$ cat src/rtl/cricket_pkg.sv
// Shared types, field widths and defaults for the cricket match datapath.
package cricket_pkg;

    typedef enum logic [2:0] {
        ST_IDLE   = 3'd0,
        ST_INN1   = 3'd1,
        ST_BREAK  = 3'd2,
        ST_INN2   = 3'd3,
        ST_RESULT = 3'd4
    } state_e;

    localparam logic [2:0] OUTCOME_WICKET = 3'd7;

    localparam int unsigned MAX_BALLS_DEF    = 120;
    localparam int unsigned MAX_WICKETS_DEF  = 10;
    localparam int unsigned BREAK_CYCLES_DEF = 16;

    localparam int unsigned RUN_W  = 8;
    localparam int unsigned WKT_W  = 4;
    localparam int unsigned BALL_W = 7;
    localparam int unsigned TEAM_W = RUN_W + WKT_W;

    // Score record layout seen by the comparator and display: {runs, wickets}.
    function automatic logic [TEAM_W-1:0] team_data(input logic [RUN_W-1:0] runs,
                                                    input logic [WKT_W-1:0] wkts);
        return {runs, wkts};
    endfunction

endpackage

$ cat src/rtl/innings_accumulator.sv
// Per-team run/wicket/ball counters with saturation; next values exposed for the end test.
module innings_accumulator
    import cricket_pkg::*;
(
    input  logic              clk_fpga,
    input  logic              reset,
    input  logic              clear,
    input  logic              ball_en,
    input  logic [2:0]        outcome,
    output logic [RUN_W-1:0]  runs,
    output logic [WKT_W-1:0]  wickets,
    output logic [BALL_W-1:0] balls,
    output logic [RUN_W-1:0]  runs_nxt,
    output logic [WKT_W-1:0]  wickets_nxt,
    output logic [BALL_W-1:0] balls_nxt
);

    logic [RUN_W-1:0]  runs_q, runs_d;
    logic [WKT_W-1:0]  wickets_q, wickets_d;
    logic [BALL_W-1:0] balls_q, balls_d;
    logic [RUN_W:0]    run_sum;

    // Next-value computation: clear wins over a ball, every counter saturates.
    always_comb begin
        runs_d    = runs_q;
        wickets_d = wickets_q;
        balls_d   = balls_q;
        run_sum   = {1'b0, runs_q} + (RUN_W+1)'(outcome);
        if (clear) begin
            runs_d    = '0;
            wickets_d = '0;
            balls_d   = '0;
        end else if (ball_en) begin
            balls_d = (balls_q == '1) ? balls_q : balls_q + BALL_W'(1);
            if (outcome == OUTCOME_WICKET) begin
                wickets_d = (wickets_q == '1) ? wickets_q : wickets_q + WKT_W'(1);
            end else begin
                runs_d = run_sum[RUN_W] ? '1 : run_sum[RUN_W-1:0];
            end
        end
    end

    // Counter registers.
    always_ff @(posedge clk_fpga) begin
        if (reset) begin
            runs_q    <= '0;
            wickets_q <= '0;
            balls_q   <= '0;
        end else begin
            runs_q    <= runs_d;
            wickets_q <= wickets_d;
            balls_q   <= balls_d;
        end
    end

    assign runs        = runs_q;
    assign wickets     = wickets_q;
    assign balls       = balls_q;
    assign runs_nxt    = runs_d;
    assign wickets_nxt = wickets_d;
    assign balls_nxt   = balls_d;

endmodule

$ cat src/rtl/match_controller.sv
// Two-innings match sequencer: ball handshake, innings/match end, break timer, result flags.
module match_controller
    import cricket_pkg::*;
#(
    parameter int unsigned MAX_BALLS    = MAX_BALLS_DEF,
    parameter int unsigned MAX_WICKETS  = MAX_WICKETS_DEF,
    parameter int unsigned BREAK_CYCLES = BREAK_CYCLES_DEF
) (
    input  logic              clk_fpga,
    input  logic              reset,
    input  logic              start,
    input  logic              ball_valid,
    input  logic [2:0]        ball_outcome,
    output logic              ball_ready,
    output logic [2:0]        state,
    output logic              batting_team,
    output logic [TEAM_W-1:0] team1_data,
    output logic [TEAM_W-1:0] team2_data,
    output logic [BALL_W-1:0] team1_balls,
    output logic [BALL_W-1:0] team2_balls,
    output logic              inning_over,
    output logic              game_over,
    output logic              winner,
    output logic              tie
);

    localparam int unsigned BRK_W = (BREAK_CYCLES > 1) ? $clog2(BREAK_CYCLES) : 1;

    state_e           state_q, state_d;
    logic [BRK_W-1:0] brk_q, brk_d;
    logic             batting_q, batting_d;
    logic             inning_over_q, inning_over_d;
    logic             game_over_q, game_over_d;
    logic             winner_q, winner_d;
    logic             tie_q, tie_d;

    logic              clear_scores, accept, en1, en2, inn1_end, inn2_end;
    logic [RUN_W-1:0]  r1, r2, r1_nxt, r2_nxt;
    logic [WKT_W-1:0]  w1, w2, w1_nxt, w2_nxt;
    logic [BALL_W-1:0] b1, b2, b1_nxt, b2_nxt;

    assign clear_scores = start && ((state_q == ST_IDLE) || (state_q == ST_RESULT));
    assign ball_ready   = (state_q == ST_INN1) || (state_q == ST_INN2);
    assign accept       = ball_valid && ball_ready;
    assign en1          = accept && (state_q == ST_INN1);
    assign en2          = accept && (state_q == ST_INN2);

    // r1_nxt equals r1 throughout INN2 since team1 takes no balls there.
    assign inn1_end = en1 && ((w1_nxt == WKT_W'(MAX_WICKETS)) || (b1_nxt == BALL_W'(MAX_BALLS)));
    assign inn2_end = en2 && ((r2_nxt > r1_nxt) || (w2_nxt == WKT_W'(MAX_WICKETS)) ||
                              (b2_nxt == BALL_W'(MAX_BALLS)));

    innings_accumulator u_team1 (
        .clk_fpga    (clk_fpga),
        .reset       (reset),
        .clear       (clear_scores),
        .ball_en     (en1),
        .outcome     (ball_outcome),
        .runs        (r1),
        .wickets     (w1),
        .balls       (b1),
        .runs_nxt    (r1_nxt),
        .wickets_nxt (w1_nxt),
        .balls_nxt   (b1_nxt)
    );

    innings_accumulator u_team2 (
        .clk_fpga    (clk_fpga),
        .reset       (reset),
        .clear       (clear_scores),
        .ball_en     (en2),
        .outcome     (ball_outcome),
        .runs        (r2),
        .wickets     (w2),
        .balls       (b2),
        .runs_nxt    (r2_nxt),
        .wickets_nxt (w2_nxt),
        .balls_nxt   (b2_nxt)
    );

    // Next-state, break timer and result flag logic.
    always_comb begin
        state_d       = state_q;
        brk_d         = brk_q;
        batting_d     = batting_q;
        inning_over_d = 1'b0;
        game_over_d   = game_over_q;
        winner_d      = winner_q;
        tie_d         = tie_q;
        case (state_q)
            ST_IDLE, ST_RESULT: begin
                if (start) begin
                    state_d     = ST_INN1;
                    batting_d   = 1'b0;
                    game_over_d = 1'b0;
                    winner_d    = 1'b0;
                    tie_d       = 1'b0;
                end
            end
            ST_INN1: begin
                if (inn1_end) begin
                    state_d       = ST_BREAK;
                    brk_d         = BRK_W'(BREAK_CYCLES - 1);
                    inning_over_d = 1'b1;
                end
            end
            ST_BREAK: begin
                if (brk_q == '0) begin
                    state_d   = ST_INN2;
                    batting_d = 1'b1;
                end else begin
                    brk_d = brk_q - BRK_W'(1);
                end
            end
            ST_INN2: begin
                if (inn2_end) begin
                    state_d       = ST_RESULT;
                    inning_over_d = 1'b1;
                    game_over_d   = 1'b1;
                    winner_d      = (r2_nxt > r1_nxt);
                    tie_d         = (r2_nxt == r1_nxt);
                end
            end
            default: state_d = ST_IDLE;
        endcase
    end

    // Control and result registers.
    always_ff @(posedge clk_fpga) begin
        if (reset) begin
            state_q       <= ST_IDLE;
            brk_q         <= '0;
            batting_q     <= 1'b0;
            inning_over_q <= 1'b0;
            game_over_q   <= 1'b0;
            winner_q      <= 1'b0;
            tie_q         <= 1'b0;
        end else begin
            state_q       <= state_d;
            brk_q         <= brk_d;
            batting_q     <= batting_d;
            inning_over_q <= inning_over_d;
            game_over_q   <= game_over_d;
            winner_q      <= winner_d;
            tie_q         <= tie_d;
        end
    end

    assign state        = state_q;
    assign batting_team = batting_q;
    assign team1_data   = team_data(r1, w1);
    assign team2_data   = team_data(r2, w2);
    assign team1_balls  = b1;
    assign team2_balls  = b2;
    assign inning_over  = inning_over_q;
    assign game_over    = game_over_q;
    assign winner       = winner_q;
    assign tie          = tie_q;

endmodule

$ cat config.mk
export PLATFORM = ihp-sg13g2
export DESIGN_NAME = match_controller
export DESIGN_NICKNAME = d
export VERILOG_FILES = /design/src/rtl/cricket_pkg.sv /design/src/rtl/innings_accumulator.sv /design/src/rtl/match_controller.sv
export SDC_FILE = /design/constraint.sdc
export NUM_CORES = 1
export LEC_CHECK = 0
export CORE_MARGIN = 22
export CORE_UTILIZATION = 53
export CTS_BUF_LIST = sg13g2_buf_8
export DETAILED_ROUTE_END_ITERATION = 12
export DONT_BUFFER_PORTS = 1
export MAX_ROUTING_LAYER = Metal4
export PLACE_DENSITY = 0.7
export SYNTH_ARGS = -nofsm -noshare
export SYNTH_HDL_FRONTEND = slang
export SYNTH_SLANG_ARGS = --single-unit
$ cat constraint.sdc
create_clock -name clk_fpga -period 3.45 [get_ports clk_fpga]
set_input_delay 0.345 -clock clk_fpga [delete_from_list [all_inputs] [get_ports clk_fpga]]
set_output_delay 0.345 -clock clk_fpga [all_outputs]
set_load 0.01 [all_outputs]
---- Word level (Yosys, flattened, before mapping) ----
Index checks and enable logic that the tools add are counted.
word-level totals
  flip-flop bits (word level) ............. 50
  latch bits .............................. 0
  bits in writable memories ............... 0
  memory bits (read-only) ................. 0
  input bits .............................. 7
  output and inout port bits .............. 47
  logic and storage cells ................. 103
  memories ................................ 0
operators by class
  $add $sub $neg .......................... 7
  multipliers ............................. 0
  div/mod/pow operators ................... 0
  order comparisons ....................... 1
  eq/ne operators ......................... 19
  shift operators ......................... 0
  mux-type cells .......................... 42
  bitwise operators ....................... 0
  reduce and logical (&&, ||, !) cells .... 21
operators with widths
  cell                   number
  $mux W8                8
  $mux W7                6
  $mux W4                10
  $eq A7 B7 Y1 const B   4
  $add A8 B3 Y9          2
  $eq A4 B4 Y1 const B   4
  $add A7 B1 Y7 const B  2
  $mux W3                4
  $pmux W3 S4            1
  $ne A2 B2 Y1 const B   5
  $pmux W1 S2            5
  $reduce_and A3 Y1      3
  $add A4 B1 Y4 const B  2
  $eq A8 B8 Y1           1
  $gt A8 B8 Y1           1
  $pmux W4 S2            1
  $mux W1                7
  $eq A3 B2 Y1 const B   2
  $eq A3 B3 Y1 const B   2
  $logic_and A1 B1 Y1    6
  $reduce_bool A2 Y1     3
  $logic_or A1 B1 Y1     5
  $logic_not A4 Y1       1
  $reduce_and A4 Y1      1
  4 further kinds        4

---- Logic depth before layout (Yosys ltp) ----
Gate-level depths: netlist of run 1.
  depth in word-level cells ............... 12
  depth in mapped cells ................... 14
  mapped depth without buffers ............ 10

---- By module ----
Synthesis of run 1 repeated with hierarchy kept, for this count alone.
second synthesis, totals
  cell total of the unflattened synthesis .. 443
  area total of the unflattened synthesis .. 6188.7 sq um
by module, submodules not included
  module               times used  cells each  area each (sq um)
  innings_accumulator  2           156         2204.5
  match_controller     1           131         1779.8

---- Worst setup path before layout of run 1 ----
Ideal clock, no wire load.
  path type ............................... input -> register
  start ................................... in ball_outcome[0]
  end ..................................... reg state_q[0] (netlist: state[0])
  library setup time ...................... 0.124 ns
  arrival ................................. 1.960 ns
  setup slack ............................. 1.367 ns
  stages .................................. 12
  cell sequence ........................... buf_2 and3_1 buf_1 or4_1 nor4_1 mux2_1 a21oi_1 o21ai_1 a21oi_1 a221oi_1 nor2_1 or4_1
between the ends
  longest elaborated chain between the ends .. 11
RTL lines
  what                                  line                       text
  start, declared                       match_controller.sv:13     input logic [2:0] ball_outcome,
  $add A8 B3 Y9                         innings_accumulator.sv:28  run_sum = {1'b0, runs_q} + (RUN_W+1)'(outcome);
  $mux W8                               innings_accumulator.sv:38  runs_d = run_sum[RUN_W] ? '1 : run_sum[RUN_W-1:0];
  $mux W8                               innings_accumulator.sv:35  if (outcome == OUTCOME_WICKET) begin
  $mux W8                               innings_accumulator.sv:33  end else if (ball_en) begin
  $mux W8                               innings_accumulator.sv:29  if (clear) begin
  $gt A8 B8 Y1                          match_controller.sv:50     assign inn2_end = en2 && ((r2_nxt > r1_nxt) || (w2_nxt == WKT_W'(MAX_WICKETS)) ||
  $logic_or A1 B1 Y1 (2 in a row)       match_controller.sv:50
  $logic_and A1 B1 Y1                   match_controller.sv:50
  $ne A2 B2 Y1 (no source line)         -
  $reduce_and A4 Y1 (no source line) *  -
  end signal, assigned                  match_controller.sv:139    state_q <= state_d;
  end, declared                         match_controller.sv:29     state_e state_q, state_d;
Every way passes the cells marked *; elsewhere a longest branch is shown, timed or not.
A chain may end at the register's enable or synchronous reset.

---- Worst setup path after layout of run 1 ----
  start ................................... reg state_q[0] (netlist: state[0])
  end ..................................... reg tie_q (netlist: tie)
between the ends
  longest elaborated chain between the ends .. 12
RTL lines
  what                                           line                                            text
  $eq A3 B1 Y1 or $eq A3 B2 Y1 (tied branches)   -
  $logic_or A1 B1 Y1                             match_controller.sv:43                          assign ball_ready = (state_q == ST_INN1) || (state_q == ST_INN2);
  $logic_and A1 B1 Y1                            match_controller.sv:44                          assign accept = ball_valid && ball_ready;
  $logic_and A1 B1 Y1, on equally long branches  match_controller.sv:46, match_controller.sv:45
  $mux W8 or $mux W4 (tied branches)             innings_accumulator.sv:33
  $mux W8 or $mux W4 (tied branches)             innings_accumulator.sv:29
  $gt A8 B8 Y1 or $eq A4 B4 Y1 (tied branches)   match_controller.sv:50
  $logic_or A1 B1 Y1 (2 in a row)                match_controller.sv:50
  $logic_and A1 B1 Y1                            match_controller.sv:50
  $ne A2 B2 Y1 (no source line)                  -
  $reduce_and A3 Y1 (no source line)             -
  end signal, assigned                           match_controller.sv:145                         tie_q <= tie_d;
  end, declared                                  match_controller.sv:35                          logic tie_q, tie_d;
Several ways; a longest one is shown, not always the timed one. The select of a mux whose other input is x is not followed.

==> summary.md, run 1 <==
| Metric | Value |
|---|---|
| Post-route cell area | 0.00654 mm2 |
| IO Pins | 54 |
| GPL Wtd Cong | 0.628 |
| Vias per cell | 6.44 |
| Clock Pin Slew Worst Setup and Hold Paths | 0.03 ns |
| Routed WL per cell | 24.5 um |
| GRT Overall Usage | 10.0% |
| # DRC | 0 |
| Min-Delay Path Class | in2reg |
| ANT nets after route | 0 |
| # fillers | 646 |
| Crit path DAT | 2.52 ns |
| Core area | 0.0113 mm2 |
| Power per cell area | 181 mW/mm2 |
| Slowest CP cell | a221oi_1 |
| Residual overflow from global routing | 0 |
| Number of cells produced by synthesis | 432 |
| DRT Pass-1 Iters | 4 |
| Post-DP HPWL | 9.23 mm |
| Area of the multi-input gates | 0.00323 mm2 |
| Tapcells | 0 |
| Chip Height | 151 um |
| Fin. Hold Viols | 0 |
| Clock Sinks | 50 |
| Crit end category | flip-flop |
| Flop2flop setup slack | 0.96 ns |
| DR WL Metal3 | 5.34 mm |
| Top-count cell post-synth | nor2_1 |
| First-pass GRT wire length | 18.6 mm |
| Measured slew at the worst slew-check pin | 0.445 ns |
| CTS H-tree lvls | 3 |
| Register area | 0.00245 mm2 |
| WS Path Type | reg2reg |
| Sequential area share after synthesis | 40.3% |
| Synth area leader | dfrbpq_1 |
| Area growth syn-to-layout | 7.49% |
| Startpoint types | flip-flop |
| Crit path time final | 2.49 ns |
| Syn_area_per_cell | 14.1 um2 |
| Setup Fix Bufs, Post-CTS | 0 |
| Max-capacitance violation count | 0 |
| Pins Over Slew Limit | 0 |
| Total number of vias | 3093 |
| Vias in the first global route | 3041 |
| Prevailing post-synth register cell | dfrbpq_1 |
| Mapped cell area | 0.00608 mm2 |
| TNS Setup | 0 ns |
| Worst path required time | 3.48 ns |
| Starting density of the core | 53.7% |
| Peak VDD IR | 0.00172 V |
| Max-fanout violation count | 0 |
| Synth warn | 1 |
| RSZ-0062 raised after global routing | no |
| Leakage | 316 nW |
| # diodes | 0 |
| Crit Path Max Fanout | 8 |
| PortBufs | 0 |
| Status | complete, no violations |
| Slew headroom | 82.3% |
| Top post-synthesis cells by area | dfrbpq_1 (40%), nor2_1 (6.1%), a21oi_1 (4.2%) |
| Largest net degree at the start of global routing | 16 |
| Final WL | 11.8 mm |
| Layout Skew | 0.00301 ns |
| Initial antenna violation count | 0 |
| Synth Register Bits | 50 |
| CP max stage delay | 0.34 ns |
| Yosys cell types | 31 |
| Die Wd | 151 um |
| Clk buf depth | 2 |
| Synth top area share | 40.3% |
| Most frequent cells after synthesis | nor2_1 (51), dfrbpq_1 (50), nand2_1 (31) |
| Setup Viol. Count Final | 0 |
| Die area | 0.0228 mm2 |
| Starting DRT DRC Count | 211 |
| Layout cell share with drive strength beyond 1 | 2.50% |
| Clk Latency, worst-skew pair | 0.18 ns |
| CTS tree | done |
| TritonCTS Buffers | 9 |
| Placed Area | 0.00629 mm2 |
| Post-CTS Resized | 0 |
| Max Freq | 0.402 GHz |
| Hold Buf Count CTS | 0 |
| Metal4 WL post-DR | 312 um |
| Fin nets | 483 |
| # rows | 28 |
| Crit-path cells | nand3b_1 -> buf_1 -> nor3_2 -> buf_1 -> nand4_1 -> a221oi_1 -> xor2_1 -> a21oi_1 -> nand4_1 -> or2_1 -> and2_1 -> a221oi_1 |
| Wl on Metal2 | 6.12 mm |
| Post-route clock period utilization | 72.1% |
| Root buf cell | buf_8 |
[report_power, final]
group / internal, W / switching (W)
Combinational: 0.0000132 / 0.0000346
Clock: 0.000197 / 0.000150
Sequential: 0.000787 / 0.00000325
[logic make-up (layout without fill, tap and decap cells)]
group	Yosys count	after routing	share of synthesized area, %
xor gates and xnor gates	9	9	2.15
other	1	50	0.119
DFF	50	50	40.3
AOI/OAI and AO/OA	81	81	13.8
and+or+nand+nor	226	226	34.5
buffers and inverters	56	55	6.47
muxes	9	9	2.68
[worst max-delay path: cells and delay by family (launching register included)]
family	cells	cell delay, ns
AO/OA/AOI/OAI	3	0.56
XOR/XNOR	1	0.15
buffers and inverters	2	0.37
flip-flops	1	0.28
AND/OR/NAND/NOR	6	0.98
[sequential cells by signal (all words and copies together) (netlist names), 3 cells and up]
signal and cells:
u_team1.runs 8, u_team2.runs 8, u_team1.balls 7, u_team2.balls 7
brk_q 4, u_team1.wickets 4, u_team2.wickets 4, state 3
[per-stage QoR]
stage | util [%] | hold slack, ns | total power [W] | std cells | setup WS, ns
2_1_floorplan | - | 0.296 | 0.000838 | 481 | 1.37
3_3_place_gp | 55.6 | 0.307 | 0.000844 | 465 | 1.05
3_5_place_dp | 55.6 | 0.312 | 0.000845 | 465 | 1.02
4_1_cts | 57.7 | 0.217 | 0.00119 | 480 | 1.01
5_1_grt | 57.7 | 0.208 | 0.00122 | 480 | 0.799
6_report | 57.7 | 0.224 | 0.00119 | 480 | 0.963
[layout make-up]
| type | instances | share of cell area (%) |
|---|---|---|
| timing repair buffer | 17 | 1.89 |
| clock buffer | 9 | 3.25 |
| clock inverter | 6 | 0.499 |
| sequential | 50 | 37.5 |
| multi-input combinational | 325 | 49.4 |
| inverter | 23 | 1.91 |
| tie | 50 | 5.55 |
[cell usage in the layout (no fill, tap or decap)]
cell      count
nor2_1       51
dfrbpq_1     50
tiehi        50
nand2_1      31
inv_1        29
a21oi_1      28
o21ai_1      25
nand3_1      24
and2_1       21
nor3_1       17
buf_1        17
a221oi_1     14
nor2b_1      13
a22oi_1      11
and4_1       11
nand4_1      11
nor4_1       10
or2_1         9
mux2_1        9
buf_8         9
and3_1        8
nand3b_1      5
nand2b_1      5
or4_1         5
xor2_1        5
xnor2_1       4
a21o_1        3
nor3_2        2
or3_1         2
nand2_2       1
[layer usage]
| layer | vias to the layer above | global-route usage, % | share of wire [%] |
|---|---|---|---|
| Metal5 | - | - | 0 |
| Metal2 | 1414 | 17.9 | 52 |
| Metal4 | 0 | 0 | 2.6 |
| Metal3 | 69 | 11.7 | 45 |
| Metal1 | 1610 | - | - |
[worst paths after layout]
check	start	end	depth (start not counted)
max	state[0]	tie	12
min	reset	game_over	1
max reg2reg	state[0]	tie	12
min reg2reg	brk_q[3]	brk_q[3]	2
Power figures use the tool's default switching activity.
==> inputs of run 2 (changes only) <==
==> constraint.sdc (replaced) <==
create_clock -name clk_fpga -period 2.6 [get_ports clk_fpga]
set_input_delay 0.26 -clock clk_fpga [delete_from_list [all_inputs] [get_ports clk_fpga]]
set_output_delay 0.26 -clock clk_fpga [all_outputs]
set_load 0.01 [all_outputs]
==> summary.md, run 2 (same netlist as run 1, synthesis figures left out) <==
| Metric | Value |
|---|---|
| Status | complete, no violations |
| PortBufs | 0 |
| Residual overflow from global routing | 0 |
| Crit path DAT | 2.38 ns |
| DRT Pass-1 Iters | 4 |
| Crit Path Max Fanout | 8 |
| Vias in the first global route | 3085 |
| CP delay by family, top | simple AND/OR/NAND/NOR gates |
| Setup Fix Bufs, Post-CTS | 0 |
| CP bufs+invs | 0 |
| Slew headroom | 82.6% |
| GRT Overall Usage | 10.4% |
| First-pass GRT wire length | 19.3 mm |
| Crit end category | flip-flop |
| Core area | 0.0113 mm2 |
| Worst hold margin | 0.138 ns |
| Clock Pin Slew Worst Setup and Hold Paths | 0.03 ns |
| RSZ-0062 raised after global routing | no |
| Pins Over Slew Limit | 0 |
| Largest net degree at the start of global routing | 16 |
| TNS Setup | 0 ns |
| TritonCTS Buffers | 9 |
| Leakage | 316 nW |
| Startpoint types | flip-flop |
| GPL Wtd Cong | 0.630 |
| Routed WL per cell | 24.5 um |
| Tapcells | 0 |
| Clk Latency, worst-skew pair | 0.17 ns |
| Final Core Density | 58.1% |
| Power per cell area | 240 mW/mm2 |
| Clk buf depth | 2 |
| Hold Buf Count CTS | 0 |
| Max Freq | 0.430 GHz |
| Starting density of the core | 53.7% |
| Min-Delay Path Class | in2reg |
| Clock Sinks | 50 |
| IO Pins | 54 |
| Slowest CP cell | nand3b_1 |
| Post-CTS Resized | 0 |
| # diodes | 0 |
| # DRC | 0 |
| CP max stage delay | 0.34 ns |
| Measured slew at the worst slew-check pin | 0.435 ns |
| Max-fanout violation count | 0 |
| Max-capacitance violation count | 0 |
| Vias per cell | 6.51 |
| Layout cell share with drive strength beyond 1 | 2.89% |
| Peak VDD IR | 0.00205 V |
| Worst path required time | 2.66 ns |
| Chip Height | 151 um |
| Most frequent cells in the layout | nor2_1 (51), dfrbpq_1 (50), tiehi (50) |
| Die area | 0.0228 mm2 |
| ANT nets after route | 0 |
| Starting DRT DRC Count | 155 |
| CTS H-tree lvls | 3 |
| Initial antenna violation count | 0 |
| Fin nets | 488 |
| # fillers | 643 |
| Layout Skew | 0.00283 ns |
| # rows | 28 |
| Post-route clock period utilization | 89.5% |
| Setup Viol. Count Final | 0 |
| Crit path time final | 2.33 ns |
| Final WL | 11.9 mm |
| CTS tree | done |
| WS Path Type | reg2reg |
| Fin. Hold Viols | 0 |
| Crit-path cells | nand3b_1 -> or4_1 -> nor4_1 -> mux2_1 -> a21oi_1 -> o21ai_1 -> a21oi_1 -> a221oi_1 -> nor2_1 -> or4_1 |
| Area growth syn-to-layout | 8.14% |
| Leading cell type in the layout, fill and taps excluded | nor2_1 |
| Root buf cell | buf_8 |
| Die Wd | 151 um |
| Total number of vias | 3155 |
| Post-DP HPWL | 9.30 mm |
[run 2: cell count changes in the layout (fill, tap and decap cells not counted), sizes merged]
cell / change
buf: +5
[run 2: layer usage]
layer	routed length [um]	track usage, %	vias up
Metal2	6020	19.0	1470
Metal1	-	-	1619
Metal4	414	0	0
Metal3	5460	11.8	66
Metal5	0	-	-
[run 2: layout make-up]
cell class	count	area (um2)	share of cell area (%)
sequential	50	2450	37.2
timing repair buffer	22	163	2.48
tie	50	363	5.52
inverter	23	125	1.90
clock inverter	6	32.7	0.496
clock buffer	9	212	3.23
multi-input combinational	325	3230	49.1
[run 2: worst paths after layout]
kind / startpoint / end / slack, ns / depth (start not counted)
max reg2reg: state[2] / state[0] / 0.27 / 10
min reg2reg: brk_q[3] / brk_q[3] / 0.32 / 2
max: state[2] / state[0] / 0.27 / 10
min: reset / brk_q[0] / 0.14 / 1
[run 2: stage by stage]
stage / std cells / total power [W] / instance area [um2] / setup slack [ns]
global route: 485 / 0.00163 / 6580 / 0.0718
finish: 485 / 0.00158 / 6580 / 0.272
detailed placement: 470 / 0.00112 / 6330 / 0.266
global placement: 470 / 0.00112 / 6330 / 0.333
CTS: 485 / 0.00159 / 6580 / 0.305
floorplan: 481 / 0.00111 / 6440 / 0.602
[run 2: power breakdown]
part	switching, W	total [W]	internal (W)
clock	0.000201	0.000463	0.000262
combinational	0.0000493	0.0000682	0.0000188
sequential	0.00000264	0.00105	0.00104
total	0.000253	0.00158	0.00133
==> inputs of run 3 (changes only) <==
--- a/config.mk
+++ b/config.mk
@@ -11,7 +11,7 @@
 export DETAILED_ROUTE_END_ITERATION = 12
 export DONT_BUFFER_PORTS = 1
 export MAX_ROUTING_LAYER = Metal4
-export PLACE_DENSITY = 0.7
+export PLACE_DENSITY = 0.67
 export SYNTH_ARGS = -nofsm -noshare
 export SYNTH_HDL_FRONTEND = slang
 export SYNTH_SLANG_ARGS = --single-unit
==> summary.md, run 3 (same netlist as run 1, synthesis figures left out) <==
| Metric | Value |
|---|---|
| DR WL Metal3 | 5.31 mm |
| Tapcells | 0 |
| Residual overflow from global routing | 0 |
| Die Wd | 151 um |
| Leakage | 314 nW |
| Chip Height | 151 um |
| Crit path time final | 2.44 ns |
| Initial antenna violation count | 0 |
| Fin. Hold Viols | 0 |
| DRT Pass-1 Iters | 4 |
| Setup Viol. Count Final | 0 |
| PortBufs | 0 |
| Layout cell share with drive strength beyond 1 | 2.89% |
| Pwr Total | 0.00157 W |
| Vias per cell | 6.41 |
| Die area | 0.0228 mm2 |
| TritonCTS Buffers | 9 |
| Crit Path Max Fanout | 8 |
| Peak VDD IR | 0.00245 V |
| Post-route cell area | 0.00658 mm2 |
| Worst setup margin | 0.162 ns |
| Largest net degree at the start of global routing | 16 |
| Max-capacitance violation count | 0 |
| Crit path DAT | 2.47 ns |
| Placed Area | 0.00632 mm2 |
| # diodes | 0 |
| Status | complete, no violations |
| Vias in the first global route | 2978 |
| Clk buf depth | 2 |
| Max Freq | 0.410 GHz |
| Core area | 0.0113 mm2 |
| Crit end category | flip-flop |
| R2r endpoint | game_over |
| Final Core Density | 58.1% |
| # rows | 28 |
| Clock Sinks | 50 |
| TNS Setup | 0 ns |
| WS Path Type | reg2reg |
| GPL Wtd Cong | 0.630 |
| GRT Overall Usage | 10.0% |
| First-pass GRT wire length | 18.6 mm |
| Max-fanout violation count | 0 |
| Leading cell type in the layout, fill and taps excluded | nor2_1 |
| Starting density of the core | 53.7% |
| Startpoint types | flip-flop |
| R2R depth | 11 |
| Worst slack at placement | 0.186 ns |
| Total number of vias | 3110 |
| Root buf cell | buf_8 |
| # DRC | 0 |
| Wl on Metal2 | 5.98 mm |
| Starting DRT DRC Count | 221 |
| Flop2flop setup slack | 0.16 ns |
| Final WL | 11.8 mm |
| R2R Path Start | state[2] |
| ANT nets after route | 0 |
| Clk Latency, worst-skew pair | 0.17 ns |
| CP max stage delay | 0.31 ns |
| Most frequent cells in the layout | nor2_1 (51), dfrbpq_1 (50), tiehi (50) |
| Post-DP HPWL | 9.30 mm |
| Area growth syn-to-layout | 8.23% |
| Metal4 WL post-DR | 509 um |
| Crit-path cells | nand3b_1 -> buf_1 -> nor4_1 -> a221oi_1 -> nor4_1 -> nand3_1 -> and3_1 -> and3_1 -> a221oi_1 -> nand2_2 -> a221oi_1 |
| Slew headroom | 82.0% |
| Power per cell area | 239 mW/mm2 |
| Slowest CP cell | nor4_1 |
| Post-route clock period utilization | 93.8% |
| IO Pins | 54 |
| Worst path required time | 2.63 ns |
| Pins Over Slew Limit | 0 |
| CP Launch Point | state[2] |
| RSZ-0062 raised after global routing | no |
| Fin nets | 488 |
| Most frequent cell on the critical path | a221oi_1 |
| Routed WL per cell | 24.3 um |
| Worst Setup EP | game_over |
| Clock Pin Slew Worst Setup and Hold Paths | 0.03 ns |
| Min-Delay Path Class | in2reg |
| CTS H-tree lvls | 3 |
| Measured slew at the worst slew-check pin | 0.451 ns |
| CTS tree | done |
| Layout Skew | 0.00513 ns |
## run 3: changes by cell type in the layout (fill, tap and decap cells not counted)
cell   previous run  this run
buf_2             2         1
buf_4             0         1
## run 3: what timing repair did
action	in CTS	in global routing
setup buffers	0	3
hold buffers	0	0
resized for setup	0	0
hold endpoints to repair	0	0
setup endpoints to repair	0	2
## run 3: area by class of cell
class | count | area, um2
clock buffer | 9 | 212
clock inverter | 6 | 32.7
fill | 655 | 4740
inverter | 23 | 125
multi-input combinational | 325 | 3230
sequential | 50 | 2450
tie | 50 | 363
timing repair buffer | 22 | 169
## run 3: metal layers
layer | vias to the layer above | part of all wire [%] | track usage, %
Metal1 | 1615 | - | -
Metal2 | 1401 | 51 | 18.2
Metal5 | - | 0 | -
Metal4 | 0 | 4.3 | 0.125
Metal3 | 94 | 45 | 11.3
## run 3: power by group
group | switching (W) | internal (W)
clock | 0.000197 | 0.000262
combinational | 0.0000491 | 0.0000192
sequential | 0.00000264 | 0.00104
total | 0.000249 | 0.00133
## run 3: worst min path at each step
stage	start	to	slack, ns	cells after the start
floorplan	brk_q[3]	brk_q[3]	0.30	2
global placement	brk_q[3]	brk_q[3]	0.30	2
detailed placement	brk_q[3]	brk_q[3]	0.31	2
CTS	reset	brk_q[0]	0.13	1
global route	reset	game_over	0.13	1
finish	reset	state[2]	0.14	1
## run 3: critical path, delay by kind of cell (launching register included)
family / cells / cell delay, ns
buf+inv: 1 / 0.20
simple gates: 7 / 1.26
flops: 1 / 0.26
compound gates: 3 / 0.58
## run 3: metrics by stage
stage	cells	hold slack (ns)
floorplan	481	0.296
global placement	467	0.304
detailed placement	467	0.313
CTS	482	0.132
global route	485	0.131
finish	485	0.141
